===== src/rtl/sip_pkg.sv =====
// Shared types and constants for the SIP frame feeder.
package sip_pkg;

    localparam int unsigned N_SYN_DEF  = 16;
    localparam int unsigned W_BITS_DEF = 4;

    // Bit positions inside the three-field pending/request vector
    localparam int unsigned N_FIELDS     = 3;
    localparam int unsigned FIELD_WEIGHT = 0;
    localparam int unsigned FIELD_EIN    = 1;
    localparam int unsigned FIELD_SPIKE  = 2;

    typedef enum logic {
        FILL = 1'b0,
        FULL = 1'b1
    } feed_state_t;

endpackage


===== src/rtl/sip_frame_feeder_if.sv =====
// Stream-in, flush-request and parallel-frame-out bundle of the SIP frame feeder.
interface sip_frame_feeder_if
    import sip_pkg::*;
#(
    parameter int unsigned N_SYN  = N_SYN_DEF,
    parameter int unsigned W_BITS = W_BITS_DEF
) ();

    logic                          in_valid;
    logic                          in_ready;
    logic [W_BITS-1:0]             in_weight;
    logic                          in_spike;
    logic                          in_ein;
    logic                          in_last;
    logic                          flush_weight;
    logic                          flush_Ein;
    logic                          flush_spike;
    logic [N_SYN-1:0][W_BITS-1:0]  parallel_in_weight;
    logic [N_SYN-1:0]              parallel_spike_in;
    logic [N_SYN-1:0]              parallel_Ein;
    logic                          load;
    logic                          frame_err;

    // master: stream source and SIP requester; slave: the feeder
    modport master (
        output in_valid, in_weight, in_spike, in_ein, in_last,
               flush_weight, flush_Ein, flush_spike,
        input  in_ready, parallel_in_weight, parallel_spike_in, parallel_Ein,
               load, frame_err
    );

    modport slave (
        input  in_valid, in_weight, in_spike, in_ein, in_last,
               flush_weight, flush_Ein, flush_spike,
        output in_ready, parallel_in_weight, parallel_spike_in, parallel_Ein,
               load, frame_err
    );

endinterface


===== src/rtl/sip_shadow_buffer.sv =====
// Shadow frame store: indexed write of one synapse entry per beat, full parallel read.
module sip_shadow_buffer
    import sip_pkg::*;
#(
    parameter int unsigned N_SYN  = N_SYN_DEF,
    parameter int unsigned W_BITS = W_BITS_DEF
) (
    input  logic                         clock,
    input  logic                         reset,
    input  logic                         wr_en,
    input  logic                         clr,
    input  logic [W_BITS-1:0]            wr_weight,
    input  logic                         wr_spike,
    input  logic                         wr_ein,
    output logic                         at_last_c,
    output logic [N_SYN-1:0][W_BITS-1:0] rd_weight,
    output logic [N_SYN-1:0]             rd_spike,
    output logic [N_SYN-1:0]             rd_ein
);

    localparam int unsigned IDX_W = (N_SYN > 1) ? $clog2(N_SYN) : 1;
    localparam logic [IDX_W-1:0] LAST_IDX = IDX_W'(N_SYN - 1);

    logic [IDX_W-1:0]             idx_q, idx_d;
    logic [N_SYN-1:0][W_BITS-1:0] weight_q, weight_d;
    logic [N_SYN-1:0]             spike_q, spike_d;
    logic [N_SYN-1:0]             ein_q, ein_d;

    // Clear only rewinds the index; stale entries are overwritten by the next frame
    always_comb begin
        idx_d    = idx_q;
        weight_d = weight_q;
        spike_d  = spike_q;
        ein_d    = ein_q;
        if (wr_en) begin
            weight_d[idx_q] = wr_weight;
            spike_d[idx_q]  = wr_spike;
            ein_d[idx_q]    = wr_ein;
            idx_d           = idx_q + IDX_W'(1);
        end
        if (clr) begin
            idx_d = '0;
        end
    end

    always_ff @(posedge clock or posedge reset) begin
        if (reset) begin
            idx_q    <= '0;
            weight_q <= '0;
            spike_q  <= '0;
            ein_q    <= '0;
        end else begin
            idx_q    <= idx_d;
            weight_q <= weight_d;
            spike_q  <= spike_d;
            ein_q    <= ein_d;
        end
    end

    assign at_last_c = (idx_q == LAST_IDX);
    assign rd_weight = weight_q;
    assign rd_spike  = spike_q;
    assign rd_ein    = ein_q;

endmodule


===== src/rtl/sip_frame_feeder.sv =====
// SIP frame feeder: assembles streamed synapse entries and serves flush requests.
// Optional framing check on in_last enabled by defining SIP_FEED_FRAMECHK_EN.
module sip_frame_feeder
    import sip_pkg::*;
#(
    parameter int unsigned N_SYN  = N_SYN_DEF,
    parameter int unsigned W_BITS = W_BITS_DEF
) (
    input  logic                 clock,
    input  logic                 reset,
    sip_frame_feeder_if.slave    bus
);

    feed_state_t                  state_q, state_d;
    logic [N_FIELDS-1:0]          pend_q, pend_d;
    logic                         ready_q, ready_d;
    logic                         load_q, load_d;
    logic                         err_q, err_d;
    logic [N_SYN-1:0][W_BITS-1:0] pw_q, pw_d;
    logic [N_SYN-1:0]             ps_q, ps_d;
    logic [N_SYN-1:0]             pe_q, pe_d;

    logic                         accept_c;
    logic                         last_beat_c;
    logic                         frame_bad_c;
    logic                         wr_en_c;
    logic                         clr_c;
    logic [N_FIELDS-1:0]          flush_c;
    logic [N_FIELDS-1:0]          req_c;
    logic [N_SYN-1:0][W_BITS-1:0] sh_weight;
    logic [N_SYN-1:0]             sh_spike;
    logic [N_SYN-1:0]             sh_ein;

    sip_shadow_buffer #(
        .N_SYN  (N_SYN),
        .W_BITS (W_BITS)
    ) u_shadow (
        .clock     (clock),
        .reset     (reset),
        .wr_en     (wr_en_c),
        .clr       (clr_c),
        .wr_weight (bus.in_weight),
        .wr_spike  (bus.in_spike),
        .wr_ein    (bus.in_ein),
        .at_last_c (last_beat_c),
        .rd_weight (sh_weight),
        .rd_spike  (sh_spike),
        .rd_ein    (sh_ein)
    );

    assign accept_c = bus.in_valid && ready_q;

`ifdef SIP_FEED_FRAMECHK_EN
    // in_last must coincide exactly with the final index of the frame
    assign frame_bad_c = accept_c && (bus.in_last != last_beat_c);
`else
    logic unused_last_c;
    assign unused_last_c = bus.in_last;
    assign frame_bad_c   = 1'b0;
`endif

    always_comb begin
        flush_c               = '0;
        flush_c[FIELD_WEIGHT] = bus.flush_weight;
        flush_c[FIELD_EIN]    = bus.flush_Ein;
        flush_c[FIELD_SPIKE]  = bus.flush_spike;
    end

    // Next-state, pending and output-register logic
    always_comb begin
        state_d = state_q;
        pend_d  = pend_q | flush_c;
        req_c   = pend_q | flush_c;
        load_d  = 1'b0;
        err_d   = 1'b0;
        pw_d    = pw_q;
        ps_d    = ps_q;
        pe_d    = pe_q;
        wr_en_c = 1'b0;
        clr_c   = 1'b0;

        case (state_q)
            FILL: begin
                wr_en_c = accept_c;
                if (frame_bad_c) begin
                    err_d = 1'b1;
                    clr_c = 1'b1;
                end else if (accept_c && last_beat_c) begin
                    state_d = FULL;
                end
            end
            FULL: begin
                // A flush seen in this cycle is served here, not re-latched
                if (req_c != '0) begin
                    if (req_c[FIELD_WEIGHT]) pw_d = sh_weight;
                    if (req_c[FIELD_EIN])    pe_d = sh_ein;
                    if (req_c[FIELD_SPIKE])  ps_d = sh_spike;
                    pend_d  = '0;
                    load_d  = 1'b1;
                    clr_c   = 1'b1;
                    state_d = FILL;
                end
            end
            default: begin
                state_d = FILL;
            end
        endcase

        ready_d = (state_d == FILL);
    end

    always_ff @(posedge clock or posedge reset) begin
        if (reset) begin
            state_q <= FILL;
            pend_q  <= '0;
            ready_q <= 1'b0;
            load_q  <= 1'b0;
            err_q   <= 1'b0;
            pw_q    <= '0;
            ps_q    <= '0;
            pe_q    <= '0;
        end else begin
            state_q <= state_d;
            pend_q  <= pend_d;
            ready_q <= ready_d;
            load_q  <= load_d;
            err_q   <= err_d;
            pw_q    <= pw_d;
            ps_q    <= ps_d;
            pe_q    <= pe_d;
        end
    end

    assign bus.in_ready           = ready_q;
    assign bus.load               = load_q;
    assign bus.frame_err          = err_q;
    assign bus.parallel_in_weight = pw_q;
    assign bus.parallel_spike_in  = ps_q;
    assign bus.parallel_Ein       = pe_q;

endmodule


===== src/flat_wrapper.sv =====
// flat-port wrapper written by rule: the top's interface ports become plain ports
module sip_frame_feeder_flat import sip_pkg::*;
#(
    parameter int unsigned N_SYN  = N_SYN_DEF,
    parameter int unsigned W_BITS = W_BITS_DEF
)
  (clock, reset, bus_in_valid, bus_in_weight, bus_in_spike, bus_in_ein, bus_in_last, bus_flush_weight, bus_flush_Ein, bus_flush_spike, bus_in_ready, bus_parallel_in_weight, bus_parallel_spike_in, bus_parallel_Ein, bus_load, bus_frame_err);
  sip_frame_feeder_if #(.N_SYN(N_SYN), .W_BITS(W_BITS)) bus_i ();
  input  logic clock;
  input  logic reset;
  input wire logic [$bits(bus_i.in_valid)-1:0] bus_in_valid;
  input wire logic [$bits(bus_i.in_weight)-1:0] bus_in_weight;
  input wire logic [$bits(bus_i.in_spike)-1:0] bus_in_spike;
  input wire logic [$bits(bus_i.in_ein)-1:0] bus_in_ein;
  input wire logic [$bits(bus_i.in_last)-1:0] bus_in_last;
  input wire logic [$bits(bus_i.flush_weight)-1:0] bus_flush_weight;
  input wire logic [$bits(bus_i.flush_Ein)-1:0] bus_flush_Ein;
  input wire logic [$bits(bus_i.flush_spike)-1:0] bus_flush_spike;
  output wire logic [$bits(bus_i.in_ready)-1:0] bus_in_ready;
  output wire logic [$bits(bus_i.parallel_in_weight)-1:0] bus_parallel_in_weight;
  output wire logic [$bits(bus_i.parallel_spike_in)-1:0] bus_parallel_spike_in;
  output wire logic [$bits(bus_i.parallel_Ein)-1:0] bus_parallel_Ein;
  output wire logic [$bits(bus_i.load)-1:0] bus_load;
  output wire logic [$bits(bus_i.frame_err)-1:0] bus_frame_err;
  assign bus_i.in_valid = bus_in_valid;
  assign bus_i.in_weight = bus_in_weight;
  assign bus_i.in_spike = bus_in_spike;
  assign bus_i.in_ein = bus_in_ein;
  assign bus_i.in_last = bus_in_last;
  assign bus_i.flush_weight = bus_flush_weight;
  assign bus_i.flush_Ein = bus_flush_Ein;
  assign bus_i.flush_spike = bus_flush_spike;
  assign bus_in_ready = bus_i.in_ready;
  assign bus_parallel_in_weight = bus_i.parallel_in_weight;
  assign bus_parallel_spike_in = bus_i.parallel_spike_in;
  assign bus_parallel_Ein = bus_i.parallel_Ein;
  assign bus_load = bus_i.load;
  assign bus_frame_err = bus_i.frame_err;
  sip_frame_feeder #(.N_SYN(N_SYN), .W_BITS(W_BITS)) u_core (.clock(clock), .reset(reset), .bus(bus_i));
endmodule

===== config.mk =====
export PLATFORM = asap7
export DESIGN_NAME = sip_frame_feeder_flat
export DESIGN_NICKNAME = d
export VERILOG_FILES = /design/src/rtl/sip_pkg.sv /design/src/rtl/sip_frame_feeder_if.sv /design/src/rtl/sip_shadow_buffer.sv /design/src/rtl/sip_frame_feeder.sv /design/src/flat_wrapper.sv
export SDC_FILE = /design/constraint.sdc
export NUM_CORES = 1
export LEC_CHECK = 0
export BUFFER_PORTS_ARGS = -buffer_cell BUFx2_ASAP7_75t_R
export CORE_UTILIZATION = 30
export CORNER = BC
export CTS_CLUSTER_DIAMETER = 20
export DETAILED_ROUTE_END_ITERATION = 10
export GPL_ROUTABILITY_DRIVEN = 1
export HOLD_SLACK_MARGIN = 10.0
export PLACE_DENSITY = 0.55
export SLEW_MARGIN = 0
export SYNTH_ARGS = -nofsm -noshare
export SYNTH_HDL_FRONTEND = slang
export SYNTH_SLANG_ARGS = --single-unit

===== constraint.sdc =====
# times in ps, capacitances in fF
create_clock -name clock -period 910 [get_ports clock]
set_input_delay 45.5 -clock clock [delete_from_list [all_inputs] [get_ports clock]]
set_output_delay 45.5 -clock clock [all_outputs]
set_load 2 [all_outputs]

* Word level (Yosys, flattened, before mapping)
Index checks and enable logic that the tools add are counted.
Operators by class: reduce and logical (&&, ||, !) cells 8, $lt $le $gt $ge 2, multiplexer cells 18, eq/ne operators 1, bitwise gates (word level) 3, add/sub/neg operators 1
Operator list (count):
- 64-bit bitwise mux | 1
- 16-bit bitwise mux | 2
- 4-bit demux with 4-bit select | 1
- 4-bit two-way mux | 3
- 3-bit AND reduction | 3
- 1-bit two-way mux | 6
- 3-bit two-way mux | 2
- 4-bit by 5-bit < comparator with 1-bit output (second input constant) | 1
- 4-bit by 1-bit adder with 4-bit output (second input constant) | 1
- 1-bit demux with 4-bit select | 1
- 4-bit == test (second input constant) | 1
- 4-bit by 1-bit >= comparator with 1-bit output (second input constant) | 1
- 1-bit case mux with 2 select lines | 2
- 1-bit logical AND | 3
- 3-bit OR | 1
- 3-bit nonzero test | 1
- 1-bit inverter | 2
- 2-bit nonzero test | 1
Word-level totals: bits in registers 202, input port bits 13, logic and storage cells 74

* Longest topological paths before layout
Gate-level depths: netlist of the first run.
depth after elaboration 5, mapped depth 8, depth with buffers taken out 4

* Hierarchy
A second synthesis of the first run with hierarchy kept.
Second synthesis, totals: cell total of the unflattened synthesis 973, area total of the unflattened synthesis 143.161 um2
Modules (own cells, without submodules):
- sip_frame_feeder | area each 76.530 um2, times used 1, cells an instance 521
- sip_shadow_buffer | area each 66.631 um2, times used 1, cells an instance 452

* Worst setup path before layout of the first run
Ideal clock, no wire load.
path type reg2reg, start point register u_core.u_shadow.idx_q[3], end point register u_core.u_shadow.spike_q[6], in the netlist u_core.u_shadow.rd_spike[6], data arrival time 172.8 ps, data required time 895.3 ps, clock period less this slack 187.5 ps, buffers on the path 2, cell stages (with the launch flop) 6, slack 722.5 ps, path through DFFASRHQNx1 BUFx2 AND5x1 BUFx3 AO21x1 OA21x2
On the way: longest elaborated chain between the ends 5, elaborated cells between the ends (all ways) 6, classes of those cells order compare (2); mux (3); reduce/logical (1)
Ends and longest elaborated chain:
- from (decl) | line sip_shadow_buffer.sv:24 | logic [IDX_W-1:0] idx_q, idx_d;
- from (signal assigned) | line sip_shadow_buffer.sv:53 | idx_q <= idx_d;
- 4-bit by 5-bit < comparator with 1-bit output (implied by the code) or 4-bit by 1-bit >= comparator with 1-bit output (tied branches) | line sip_shadow_buffer.sv:37 | spike_d[idx_q] = wr_spike;
- 1-bit logical AND (implied by the code) | line sip_shadow_buffer.sv:37
- 1-bit two-way mux (implied by the code) | line sip_shadow_buffer.sv:37
- 1-bit demux with 4-bit select (*) | line sip_shadow_buffer.sv:37
- 16-bit bitwise mux (*) | line sip_shadow_buffer.sv:37
- to (signal assigned) | line sip_shadow_buffer.sv:55 | spike_q <= spike_d;
- to (decl) | line sip_shadow_buffer.sv:26 | logic [N_SYN-1:0] spike_q, spike_d;
Mark *: on every way between the ends. The rest lies on a longest branch, timed or not. A chain may end at the register's enable or synchronous reset.

* Worst setup path in the final report of the first run
start point register u_core.state_q, end point register u_core.pw_q, in the netlist u_core.bus.parallel_in_weight[17]
On the way: longest elaborated chain between the ends 1
Ends and longest elaborated chain:
- from (decl) | line sip_frame_feeder.sv:14 | feed_state_t state_q, state_d;
- from (signal assigned) | line sip_frame_feeder.sv:123 | state_q <= state_d;
- 3-bit AND reduction (no line)
- to (signal assigned) | line sip_frame_feeder.sv:128 | pw_q <= pw_d;
- to (decl) | line sip_frame_feeder.sv:19 | logic [N_SYN-1:0][W_BITS-1:0] pw_q, pw_d;
Every way passes these cells.

==> results of run 1 <==
power by group through the flow:
stage	combinational, mW	sequential [mW]	clock (mW)
5_1_grt	0.649	0.711	0.338
3_3_place_gp	0.614	0.709	0
6_report	0.614	0.701	0.320
2_1_floorplan	0.500	0.696	0
4_1_cts	0.622	0.702	0.326
3_5_place_dp	0.617	0.709	0
sequential cells by signal, summed over array words and instances, names as in the netlist:
| name | cells |
|---|---|
| u_core.bus.parallel_in_weight | 64 |
| u_core.u_shadow.rd_weight | 64 |
| u_core.bus.parallel_Ein | 16 |
| u_core.bus.parallel_spike_in | 16 |
| u_core.u_shadow.rd_ein | 16 |
| u_core.u_shadow.rd_spike | 16 |
| u_core.u_shadow.idx_q | 4 |
| u_core.pend_q | 3 |
| u_core.bus.in_ready | 1 |
| u_core.bus.load | 1 |
| u_core.state_q | 1 |
kinds of logic (layout without fill, tap and decap cells):
family	Yosys count	after routing	share of synthesized area
compound gates	248	248	0.189
buf+inv	220	340	0.0908
flops	202	202	0.584
simple gates	191	191	0.135
other cells	2	203	0.000667
xor+xnor	1	1	0.00122
worst max path at each step:
stage,from,endpoint,cells past startpoint
2_1_floorplan,reset,u_core.bus.in_ready,1
3_3_place_gp,u_core.state_q,u_core.bus.parallel_in_weight[4],5
3_5_place_dp,u_core.state_q,u_core.bus.parallel_in_weight[4],5
4_1_cts,u_core.state_q,u_core.bus.parallel_in_weight[4],5
5_1_grt,u_core.state_q,u_core.bus.parallel_in_weight[44],6
6_report,u_core.state_q,u_core.bus.parallel_in_weight[17],6
metal layers:
metal / vias up / part of all wire
M1: 3101 / -
M2: 4792 / 0.42
M3: 341 / 0.48
M4: 97 / 0.065
M5: 0 / 0.032
M6: 0 / 0
M7: - / 0
final cells by class:
type	instances	area (um2)
sequential	202	76.6
clock inverter	1	0.0875
timing repair buffer	128	9.74
fill	2118	277
clock buffer	43	6.98
tap	154	4.49
inverter	168	7.41
multi-input combinational	440	42.6
tie	203	8.88
worst reg2reg max path, stage by stage (launching register included):
cell and delay (ps):
DFFASRHQNx1 85, INVx2 31, OA21x2 23, BUFx6f 18, BUFx16f 68, NAND2x1 68, OA21x2 19
cells in the final DEF, fill, tap and decap left out:
| master | instances |
|---|---|
| OR5x1 | 6 |
| BUFx2 | 130 |
| NAND2x1 | 144 |
| BUFx3 | 1 |
| BUFx12 | 5 |
| AO21x1 | 44 |
| AO32x1 | 2 |
| NAND3x1 | 1 |
| TIEHIx1 | 202 |
| NOR3x1 | 1 |
| INVx3 | 1 |
| INVx1 | 165 |
| OR4x2 | 1 |
| XNOR2x2 | 1 |
| INVx2 | 2 |
| AO22x1 | 1 |
| OR4x1 | 1 |
| DFFASRHQNx1 | 202 |
| AND5x1 | 1 |
| AND2x2 | 2 |
| BUFx4 | 3 |
| AOI21x1 | 1 |
| NOR2x1 | 7 |
| BUFx16f | 1 |
| AND5x2 | 3 |
| OR3x1 | 22 |
| OR2x2 | 2 |
| TIELOx1 | 1 |
| OA21x2 | 199 |
| BUFx6f | 2 |
| OAI21x1 | 1 |
| INVx4 | 1 |
| BUFx8 | 29 |
per-stage QoR:
step,instances,util
after floorplan,1065,-
after global placement,1279,0.342
after detailed placement,1279,0.342
after CTS,1336,0.361
after global routing,1339,0.362
final,1339,0.362
==> out/metrics.cfg, run 1 <==
[critical_path]
worstSetupStartpointType = flop
critPathMaxStageDelay_ps = 85
r2r_setup_slack_ps = 584
slowest_stage = DFFASRHQNx1
critPathTopFamily = flip-flops
cp_data_required_time_ps = 966
crit_type = reg2reg
endpoint_kind = flop
cp_max_fo = 84
rr_endpoint = u_core.bus.parallel_in_weight[17]
r2r-start = u_core.state_q
cp.arrival_ps = 382
path_buf_inv = 3
path_common_cell = OA21x2
crit_chain = INVx2 -> OA21x2 -> BUFx6f -> BUFx16f -> NAND2x1 -> OA21x2
worst_r2r_path_depth = 6

[route]
m3_length_mm = 1.36
m2Wirelength_mm = 1.21
routed-via-count = 8331
final_antenna_net_count = 0
routed_wl_mm = 2.85
drc = 0
via_per_inst = 6.22
drt_iter0_drc = 206
dr_wl_m4_um = 186
wl_per_cell_um = 2.13
drt_first_pass_iters = 3

[yosys]
synth_seq_cells = 202
ys_top_cells_by_count = DFFASRHQNx1, OA21x2, INVx1, NAND2x1, AO21x1
yosys_warnings = 1
ys_seq_area_frac = 0.584
yosys.area.top_type_share = 0.584
post-synth-top-count-cell = DFFASRHQNx1
synth_area_leaders = DFFASRHQNx1, OA21x2, NAND2x1
synthCells = 864
synth_cell_types = 29
syn_avg_cell_area_um2 = 0.152
synth_area_leader_cell = DFFASRHQNx1
syn_area_um2 = 131
synth_async_sr_flop_share = 1.00
synth_flop_cell = DFFASRHQNx1

[floorplanning]
num_rows = 77
coreArea_um2 = 433
die_h_um = 22.9
start_util = 0.303
ios = 112
die-area_um2 = 525
chipWidth_um = 22.9

[timing]
fmax_mhz = 3070
setup_viol = 0
tns_ps = 0
fin_hold_ws_ps = 13.6
worst_slew_pin_slew_ps = 286
grt_setup_unrepaired = false
finalMaxSlewViolations = 0
fin_crit_ps = 326
max-slew-margin-rel = 0.108
hold_viol = 0
layout_setup_ws_ps = 584
timing.final.crit_share = 0.358
fin_worst_skew_ps = 4.68

[min_path]
worstHoldPathType = in2reg
hold_path_depth = 2
holdPathEnd = u_core.u_shadow.rd_weight[2]
hold_start = bus_in_weight[2]

[global_routing]
m3_usage = 0.128
grt_pass1_vias = 7487
grt_overflow = 0
grt_pass1_wl_mm = 4.28
use_m2 = 0.155
m4_usage = 0.0165
grt_max_degree = 129
busiest_layer = M2
grt_usage = 0.0646

[final_layout]
nNetsFinal = 1181
finalInstanceArea_um2 = 157
num_antenna_cells = 0
area_delta_synth_final_pct = 19.5
final_layout_size_suffix_gt1_frac = 0.323

[placement]
place_hpwl_mm = 1.81
io_buffers = 109
placed_area_um2 = 148
gp_congestion = 0.525
place_ws_ps = 618

[cts]
cts-hold-fix-buffers = 13
cts_resized = 0
clock_sinks = 202
h-tree-depth = 1
cts_buffers = 25
cts_root_buffer = BUFx4
postCtsSetupBuffers = 0
clkLatencyLatePin_ps = 71
cts_tree = done
clockBufferDepth = 3
clkTransAtPathRegs_ps = 12

[status]
status = completed

[power_and_ir_drop]
switching_share = 0.314
p_switching_uw = 514
power_frac_seq = 0.429
vdd_drop_max_uv = 2320
internal_power_mw = 1.12
leakage_nw = 69.9
comb_power_share = 0.376
fin_total_pwr_mw = 1.64
pwr-share-clk = 0.196
p_per_area_nw_per_um2 = 10400

[flow_run]
cap_violations = 0

Note: power is estimated with default switching activity, not from simulation.
==> inputs of run 2 (changes only) <==
--- a/config.mk
+++ b/config.mk
@@ -12,7 +12,7 @@
 export DETAILED_ROUTE_END_ITERATION = 10
 export GPL_ROUTABILITY_DRIVEN = 1
 export HOLD_SLACK_MARGIN = 10.0
-export PLACE_DENSITY = 0.55
+export PLACE_DENSITY = 0.57
 export SLEW_MARGIN = 0
 export SYNTH_ARGS = -nofsm -noshare
 export SYNTH_HDL_FRONTEND = slang
==> constraint.sdc (replaced) <==
# times in ps, capacitances in fF
create_clock -name clock -period 280 [get_ports clock]
set_input_delay 14 -clock clock [delete_from_list [all_inputs] [get_ports clock]]
set_output_delay 14 -clock clock [all_outputs]
set_load 2 [all_outputs]
==> out/metrics.cfg, run 2 (synthesis results as in run 1) <==
[floorplanning]
die_h_um = 22.9  ; unchanged
die-area_um2 = 525  ; unchanged
chipWidth_um = 22.9  ; unchanged
ios = 112  ; unchanged
start_util = 0.303  ; unchanged
coreArea_um2 = 433  ; unchanged
num_rows = 77  ; unchanged

[global_routing]
grt_max_degree = 54  ; was 129
grt_pass1_wl_mm = 4.40  ; was 4.28 mm
grt_usage = 0.0659  ; was 0.0646
grt_overflow = 0  ; unchanged
grt_pass1_vias = 7621  ; was 7,487

[route]
wl_per_cell_um = 2.11  ; was 2.13 um
routed-via-count = 8626  ; was 8,331
drc = 0  ; unchanged
m3_length_mm = 1.38  ; was 1.36 mm
final_antenna_net_count = 0  ; unchanged
routed_wl_mm = 2.91  ; was 2.85 mm
drt_iter0_drc = 202  ; was 206
dr_wl_m4_um = 220  ; was 186 um
m2Wirelength_mm = 1.23  ; was 1.21 mm
via_per_inst = 6.25  ; was 6.22
drt_first_pass_iters = 4  ; was 3

[timing]
fin_crit_ps = 245  ; was 326 ps
max-slew-margin-rel = 0.598  ; was 0.108
tns_ps = 0  ; unchanged
timing.final.crit_share = 0.876  ; was 0.358
hold_viol = 0  ; unchanged
fin_worst_skew_ps = 6.04  ; was 4.68 ps
grt_setup_unrepaired = false  ; unchanged
worst_slew_pin_slew_ps = 129  ; was 286 ps
setup_viol = 0  ; unchanged
fmax_mhz = 4080  ; was 3070 MHz
finalMaxSlewViolations = 0  ; unchanged

[critical_path]
critPathMaxStageDelay_ps = 72  ; was 85 ps
critPathTopFamily = simple AND/OR/NAND/NOR gates  ; was flip-flops
cp_data_required_time_ps = 339  ; was 966 ps
slowest_stage = OR5x1  ; was DFFASRHQNx1
cp_max_fo = 12  ; was 84
path_buf_inv = 1  ; was 3
crit_type = reg2reg  ; unchanged
path_common_cell = NAND2x1  ; was OA21x2
endpoint_kind = flop  ; unchanged
worstSetupStartpointType = flop  ; unchanged
cp.arrival_ps = 304  ; was 382 ps
crit_chain = NAND2x1 -> OR5x1 -> NAND2x1 -> OA21x2 -> BUFx2  ; was INVx2 -> OA21x2 -> BUFx6f -> BUFx16f -> NAND2x1 -> OA21x2

[cts]
cts_resized = 0  ; unchanged
cts_tree = done  ; unchanged
clkLatencyLatePin_ps = 73  ; was 71 ps
clockBufferDepth = 3  ; unchanged
clock_sinks = 202  ; unchanged
clkTransAtPathRegs_ps = 12  ; about the same
h-tree-depth = 1  ; unchanged
cts_root_buffer = BUFx4  ; unchanged
cts_buffers = 25  ; unchanged

[power_and_ir_drop]
p_per_area_nw_per_um2 = 32600  ; was 10,400 nW/um2
leakage_nw = 71.2  ; was 69.9 nW
p_switching_mw = 1.68  ; was 514 uW
vdd_drop_max_uv = 7690  ; was 2320 uV
switching_share = 0.324  ; was 0.314
power_frac_seq = 0.439  ; was 0.429
pwr-share-clk = 0.163  ; was 0.196
comb_power_share = 0.397  ; was 0.376
internal_power_mw = 3.50  ; was 1.12 mW

[final_layout]
finalInstanceArea_um2 = 159  ; was 157 um2
num_antenna_cells = 0  ; unchanged
nNetsFinal = 1228  ; was 1,181
final_layout_size_suffix_gt1_frac = 0.346  ; was 0.323
final_cell_mix = DFFASRHQNx1, TIEHIx1, OA21x2  ; unchanged
area_delta_synth_final_pct = 20.9  ; was 19.5%

[placement]
place_hpwl_mm = 1.93  ; was 1.81 mm
io_buffers = 109  ; unchanged
placed_area_um2 = 150  ; was 148 um2
gp_congestion = 0.546  ; was 0.525

[flow_run]
cap_violations = 0  ; unchanged

[min_path]
worstHoldPathType = in2reg  ; unchanged

[status]
status = completed  ; unchanged

==> run 2: repair_timing <==
action,CTS,global route
endpoints found under the hold margin,335,0
setup buffers,0,0
hold buffers,51,0
==> run 2: worst reg2reg max path, stage delays in order, from the launching register on <==
cell and delay (ps):
DFFASRHQNx1 71, NAND2x1 36, OR5x1 73, NAND2x1 22, OA21x2 18, BUFx2 13
==> run 2: final timing paths <==
| check | startpoint | to | slack (ps) | cells after the start |
|---|---|---|---|---|
| worst max register to register | u_core.u_shadow.idx_q[1] | u_core.u_shadow.rd_weight[32] | 35 | 5 |
| worst min-delay path | bus_in_spike | u_core.u_shadow.rd_spike[0] | 15 | 5 |
| worst min register to register | u_core.u_shadow.rd_weight[7] | u_core.bus.parallel_in_weight[7] | 45 | 2 |
| max in group asynchronous | reset | u_core.bus.parallel_Ein[10] | 211 | 7 |
| worst max-delay path | u_core.u_shadow.idx_q[1] | u_core.u_shadow.rd_weight[32] | 35 | 5 |
| min in group asynchronous | reset | u_core.bus.parallel_in_weight[51] | 17 | 7 |
==> run 2: power by group through the flow <==
stage | clock, mW | combinational [mW] | sequential, mW
2_1_floorplan | 0 | 1.63 | 2.25
3_3_place_gp | 0 | 2.02 | 2.30
4_1_cts | 0.862 | 2.08 | 2.28
3_5_place_dp | 0 | 2.03 | 2.30
6_report | 0.846 | 2.06 | 2.27
5_1_grt | 0.901 | 2.17 | 2.30
==> run 2: final cells by class <==
class,instances,area (um2)
fill,2124,275
sequential,202,76.6
multi-input combinational,440,42.6
timing repair buffer,175,13.3
tie,203,8.88
inverter,168,7.42
clock buffer,36,5.22
tap,154,4.49
clock inverter,2,0.146
==> run 2: through the flow <==
stage | hold slack [ps] | util | total power [mW] | setup WS [ps] | std cells
after floorplan | 18.5 | - | 3.87 | 79.6 | 1065
after CTS | 10.3 | 0.366 | 5.22 | 35.1 | 1380
final | 14.6 | 0.366 | 5.18 | 34.6 | 1380
after detailed placement | 26.6 | 0.345 | 4.33 | 47.3 | 1291
after global placement | 27.0 | 0.345 | 4.32 | 48.7 | 1291
after global routing | 10.1 | 0.366 | 5.37 | 26.5 | 1380
==> run 2: layer usage <==
layer | vias up | part of all wire | global-route usage
M1 | 3189 | - | -
M2 | 4950 | 0.42 | 0.163
M3 | 390 | 0.47 | 0.128
M4 | 97 | 0.076 | 0.0170
M5 | 0 | 0.026 | 0.0148
M6 | 0 | 0 | 0
M7 | - | 0 | 0
==> inputs of run 3 (changes only) <==
--- a/config.mk
+++ b/config.mk
@@ -6,6 +6,7 @@
 export NUM_CORES = 1
 export LEC_CHECK = 0
 export BUFFER_PORTS_ARGS = -buffer_cell BUFx2_ASAP7_75t_R
+export CORE_MARGIN = 1.2
 export CORE_UTILIZATION = 30
 export CORNER = BC
 export CTS_CLUSTER_DIAMETER = 20
==> constraint.sdc (replaced) <==
# times in ps, capacitances in fF
create_clock -name clock -period 220 [get_ports clock]
set_input_delay 11 -clock clock [delete_from_list [all_inputs] [get_ports clock]]
set_output_delay 11 -clock clock [all_outputs]
set_load 2 [all_outputs]
==> out/metrics.cfg, run 3 (synthesis results as in run 1) <==
[status]
status = completed  ; unchanged

[critical_path]
cp.arrival_ps = 270  ; was 304 ps
r2r-start = u_core.u_shadow.idx_q[1]  ; unchanged
endpoint_kind = flop  ; unchanged
worstSetupStartpointType = flop  ; unchanged
crit_type = reg2reg  ; unchanged
worst_r2r_path_depth = 7  ; was 5
cp_max_fo = 8  ; was 12
rr_endpoint = u_core.u_shadow.rd_weight[0]  ; was u_core.u_shadow.rd_weight[32]
r2r_setup_slack_ps = 8  ; was 35 ps
cp_data_required_time_ps = 278  ; was 339 ps

[global_routing]
grt_pass1_vias = 7877  ; was 7,621
grt_overflow = 0  ; unchanged
grt_max_degree = 43  ; was 54
grt_usage = 0.0634  ; was 0.0659
grt_pass1_wl_mm = 4.39  ; was 4.40 mm

[cts]
clockBufferDepth = 3  ; unchanged
cts_tree = done  ; unchanged
clock_sinks = 202  ; unchanged
postCtsSetupBuffers = 0  ; unchanged
cts_root_buffer = BUFx4  ; unchanged
cts_resized = 0  ; unchanged
clkLatencyLatePin_ps = 73  ; about the same
h-tree-depth = 1  ; unchanged
clkTransAtPathRegs_ps = 12  ; about the same
cts_buffers = 25  ; unchanged
cts-hold-fix-buffers = 58  ; was 51

[timing]
max-slew-margin-rel = 0.547  ; was 0.598
fin_crit_ps = 212  ; was 245 ps
hold_viol = 0  ; unchanged
finalMaxSlewViolations = 0  ; unchanged
timing.final.crit_share = 0.966  ; was 0.876
fmax_mhz = 4710  ; was 4080 MHz
worst_slew_pin_slew_ps = 145  ; was 129 ps
tns_ps = 0  ; unchanged
fin_hold_ws_ps = 14.4  ; was 14.6 ps
grt_setup_unrepaired = false  ; unchanged
fin_worst_skew_ps = 6.20  ; was 6.04 ps
setup_viol = 0  ; unchanged

[route]
drc = 0  ; unchanged
wl_per_cell_um = 2.04  ; was 2.11 um
drt_iter0_drc = 187  ; was 202
drt_first_pass_iters = 4  ; unchanged
final_antenna_net_count = 0  ; unchanged
routed-via-count = 8632  ; was 8,626
routed_wl_mm = 2.87  ; was 2.91 mm
via_per_inst = 6.13  ; was 6.25

[final_layout]
area_delta_synth_final_pct = 23.3  ; was 20.9%
final_layout_size_suffix_gt1_frac = 0.362  ; was 0.346
nNetsFinal = 1255  ; was 1,228
fillerInstances = 2180  ; was 2,124
num_antenna_cells = 0  ; unchanged
final_cell_mix = DFFASRHQNx1, TIEHIx1, OA21x2  ; unchanged

[power_and_ir_drop]
p_per_area_nw_per_um2 = 41700  ; was 32,600 nW/um2
leakage_nw = 74.7  ; was 71.2 nW
vdd_drop_max_uv = 9000  ; was 7690 uV
fin_total_pwr_mw = 6.75  ; was 5.18 mW

[placement]
io_buffers = 109  ; unchanged
place_hpwl_mm = 2.00  ; was 1.93 mm
gp_congestion = 0.530  ; was 0.546

[floorplanning]
ios = 112  ; unchanged
die_h_um = 23.3  ; was 22.9 um
coreArea_um2 = 428  ; was 433 um2
die-area_um2 = 543  ; was 525 um2
num_rows = 76  ; was 77
chipWidth_um = 23.3  ; was 22.9 um
start_util = 0.307  ; was 0.303

[min_path]
worstHoldPathType = in2reg  ; unchanged
holdPathEnd = u_core.u_shadow.rd_weight[44]  ; was u_core.u_shadow.rd_spike[0]
hold_path_depth = 5  ; unchanged
hold_start = bus_in_weight[0]  ; was bus_in_spike

[flow_run]
cap_violations = 0  ; unchanged

## run 3: changes by cell type in the layout (fill, tap and decap cells not counted), sizes merged
cell	previous run	this run
BUF	211	242
## run 3: report_power, final
group	internal, mW	switching [mW]	leakage, nW
Combinational	1.43	1.25	45.0
Clock	0.696	0.494	5.24
Sequential	2.48	0.402	24.4
Total	4.60	2.15	74.7
## run 3: worst max-delay path by stage
| stage | cells past startpoint | startpoint | endpoint | slack, ps |
|---|---|---|---|---|
| final | 7 | u_core.u_shadow.idx_q[1] | u_core.u_shadow.rd_weight[0] | 8 |
| after global routing | 7 | u_core.u_shadow.idx_q[1] | u_core.u_shadow.rd_weight[2] | 2 |
| after CTS | 7 | u_core.u_shadow.idx_q[1] | u_core.u_shadow.rd_weight[0] | 9 |
| after detailed placement | 6 | u_core.u_shadow.idx_q[1] | u_core.u_shadow.rd_weight[0] | 25 |
| after global placement | 6 | u_core.u_shadow.idx_q[1] | u_core.u_shadow.rd_weight[2] | 27 |
| after floorplan | 1 | reset | u_core.bus.in_ready | 23 |
## run 3: worst max-delay path, stage by stage (launching register included)
cell	delay [ps]
DFFASRHQNx1	55
BUFx3	24
NAND2x1	11
OR5x1	41
BUFx3	23
NAND2x1	11
OA21x2	16
BUFx2	12
## run 3: layout make-up
class,instances,area [um2],area share
flip-flops and latches,202,76.6,0.473
multi-input cells,440,42.6,0.263
repair buffers,202,15.6,0.0967
tie cells,203,8.88,0.0549
inverters,168,7.42,0.0459
clock buffers,40,6.08,0.0376
well taps,152,4.43,0.0274
clock inverters,2,0.146,0.000901
## run 3: per-layer routing
metal	GRT usage	up-vias	wire length, um	part of all wire
M7	0	-	0	0
M6	0	0	0	0
M5	0.0167	0	97	0.034
M4	0.0154	98	223	0.078
M3	0.127	391	1380	0.48
M2	0.151	4896	1170	0.41
M1	-	3247	-	-
## run 3: per-stage QoR
step                cell area [um2]  worst slack [ps]   util  cells
floorplan                       140              22.6      -   1065
global placement                151              26.8  0.354   1309
detailed placement              151              24.8  0.354   1309
CTS                             162              8.99  0.378   1409
global route                    162              1.72  0.378   1409
finish                          162              7.51  0.378   1409
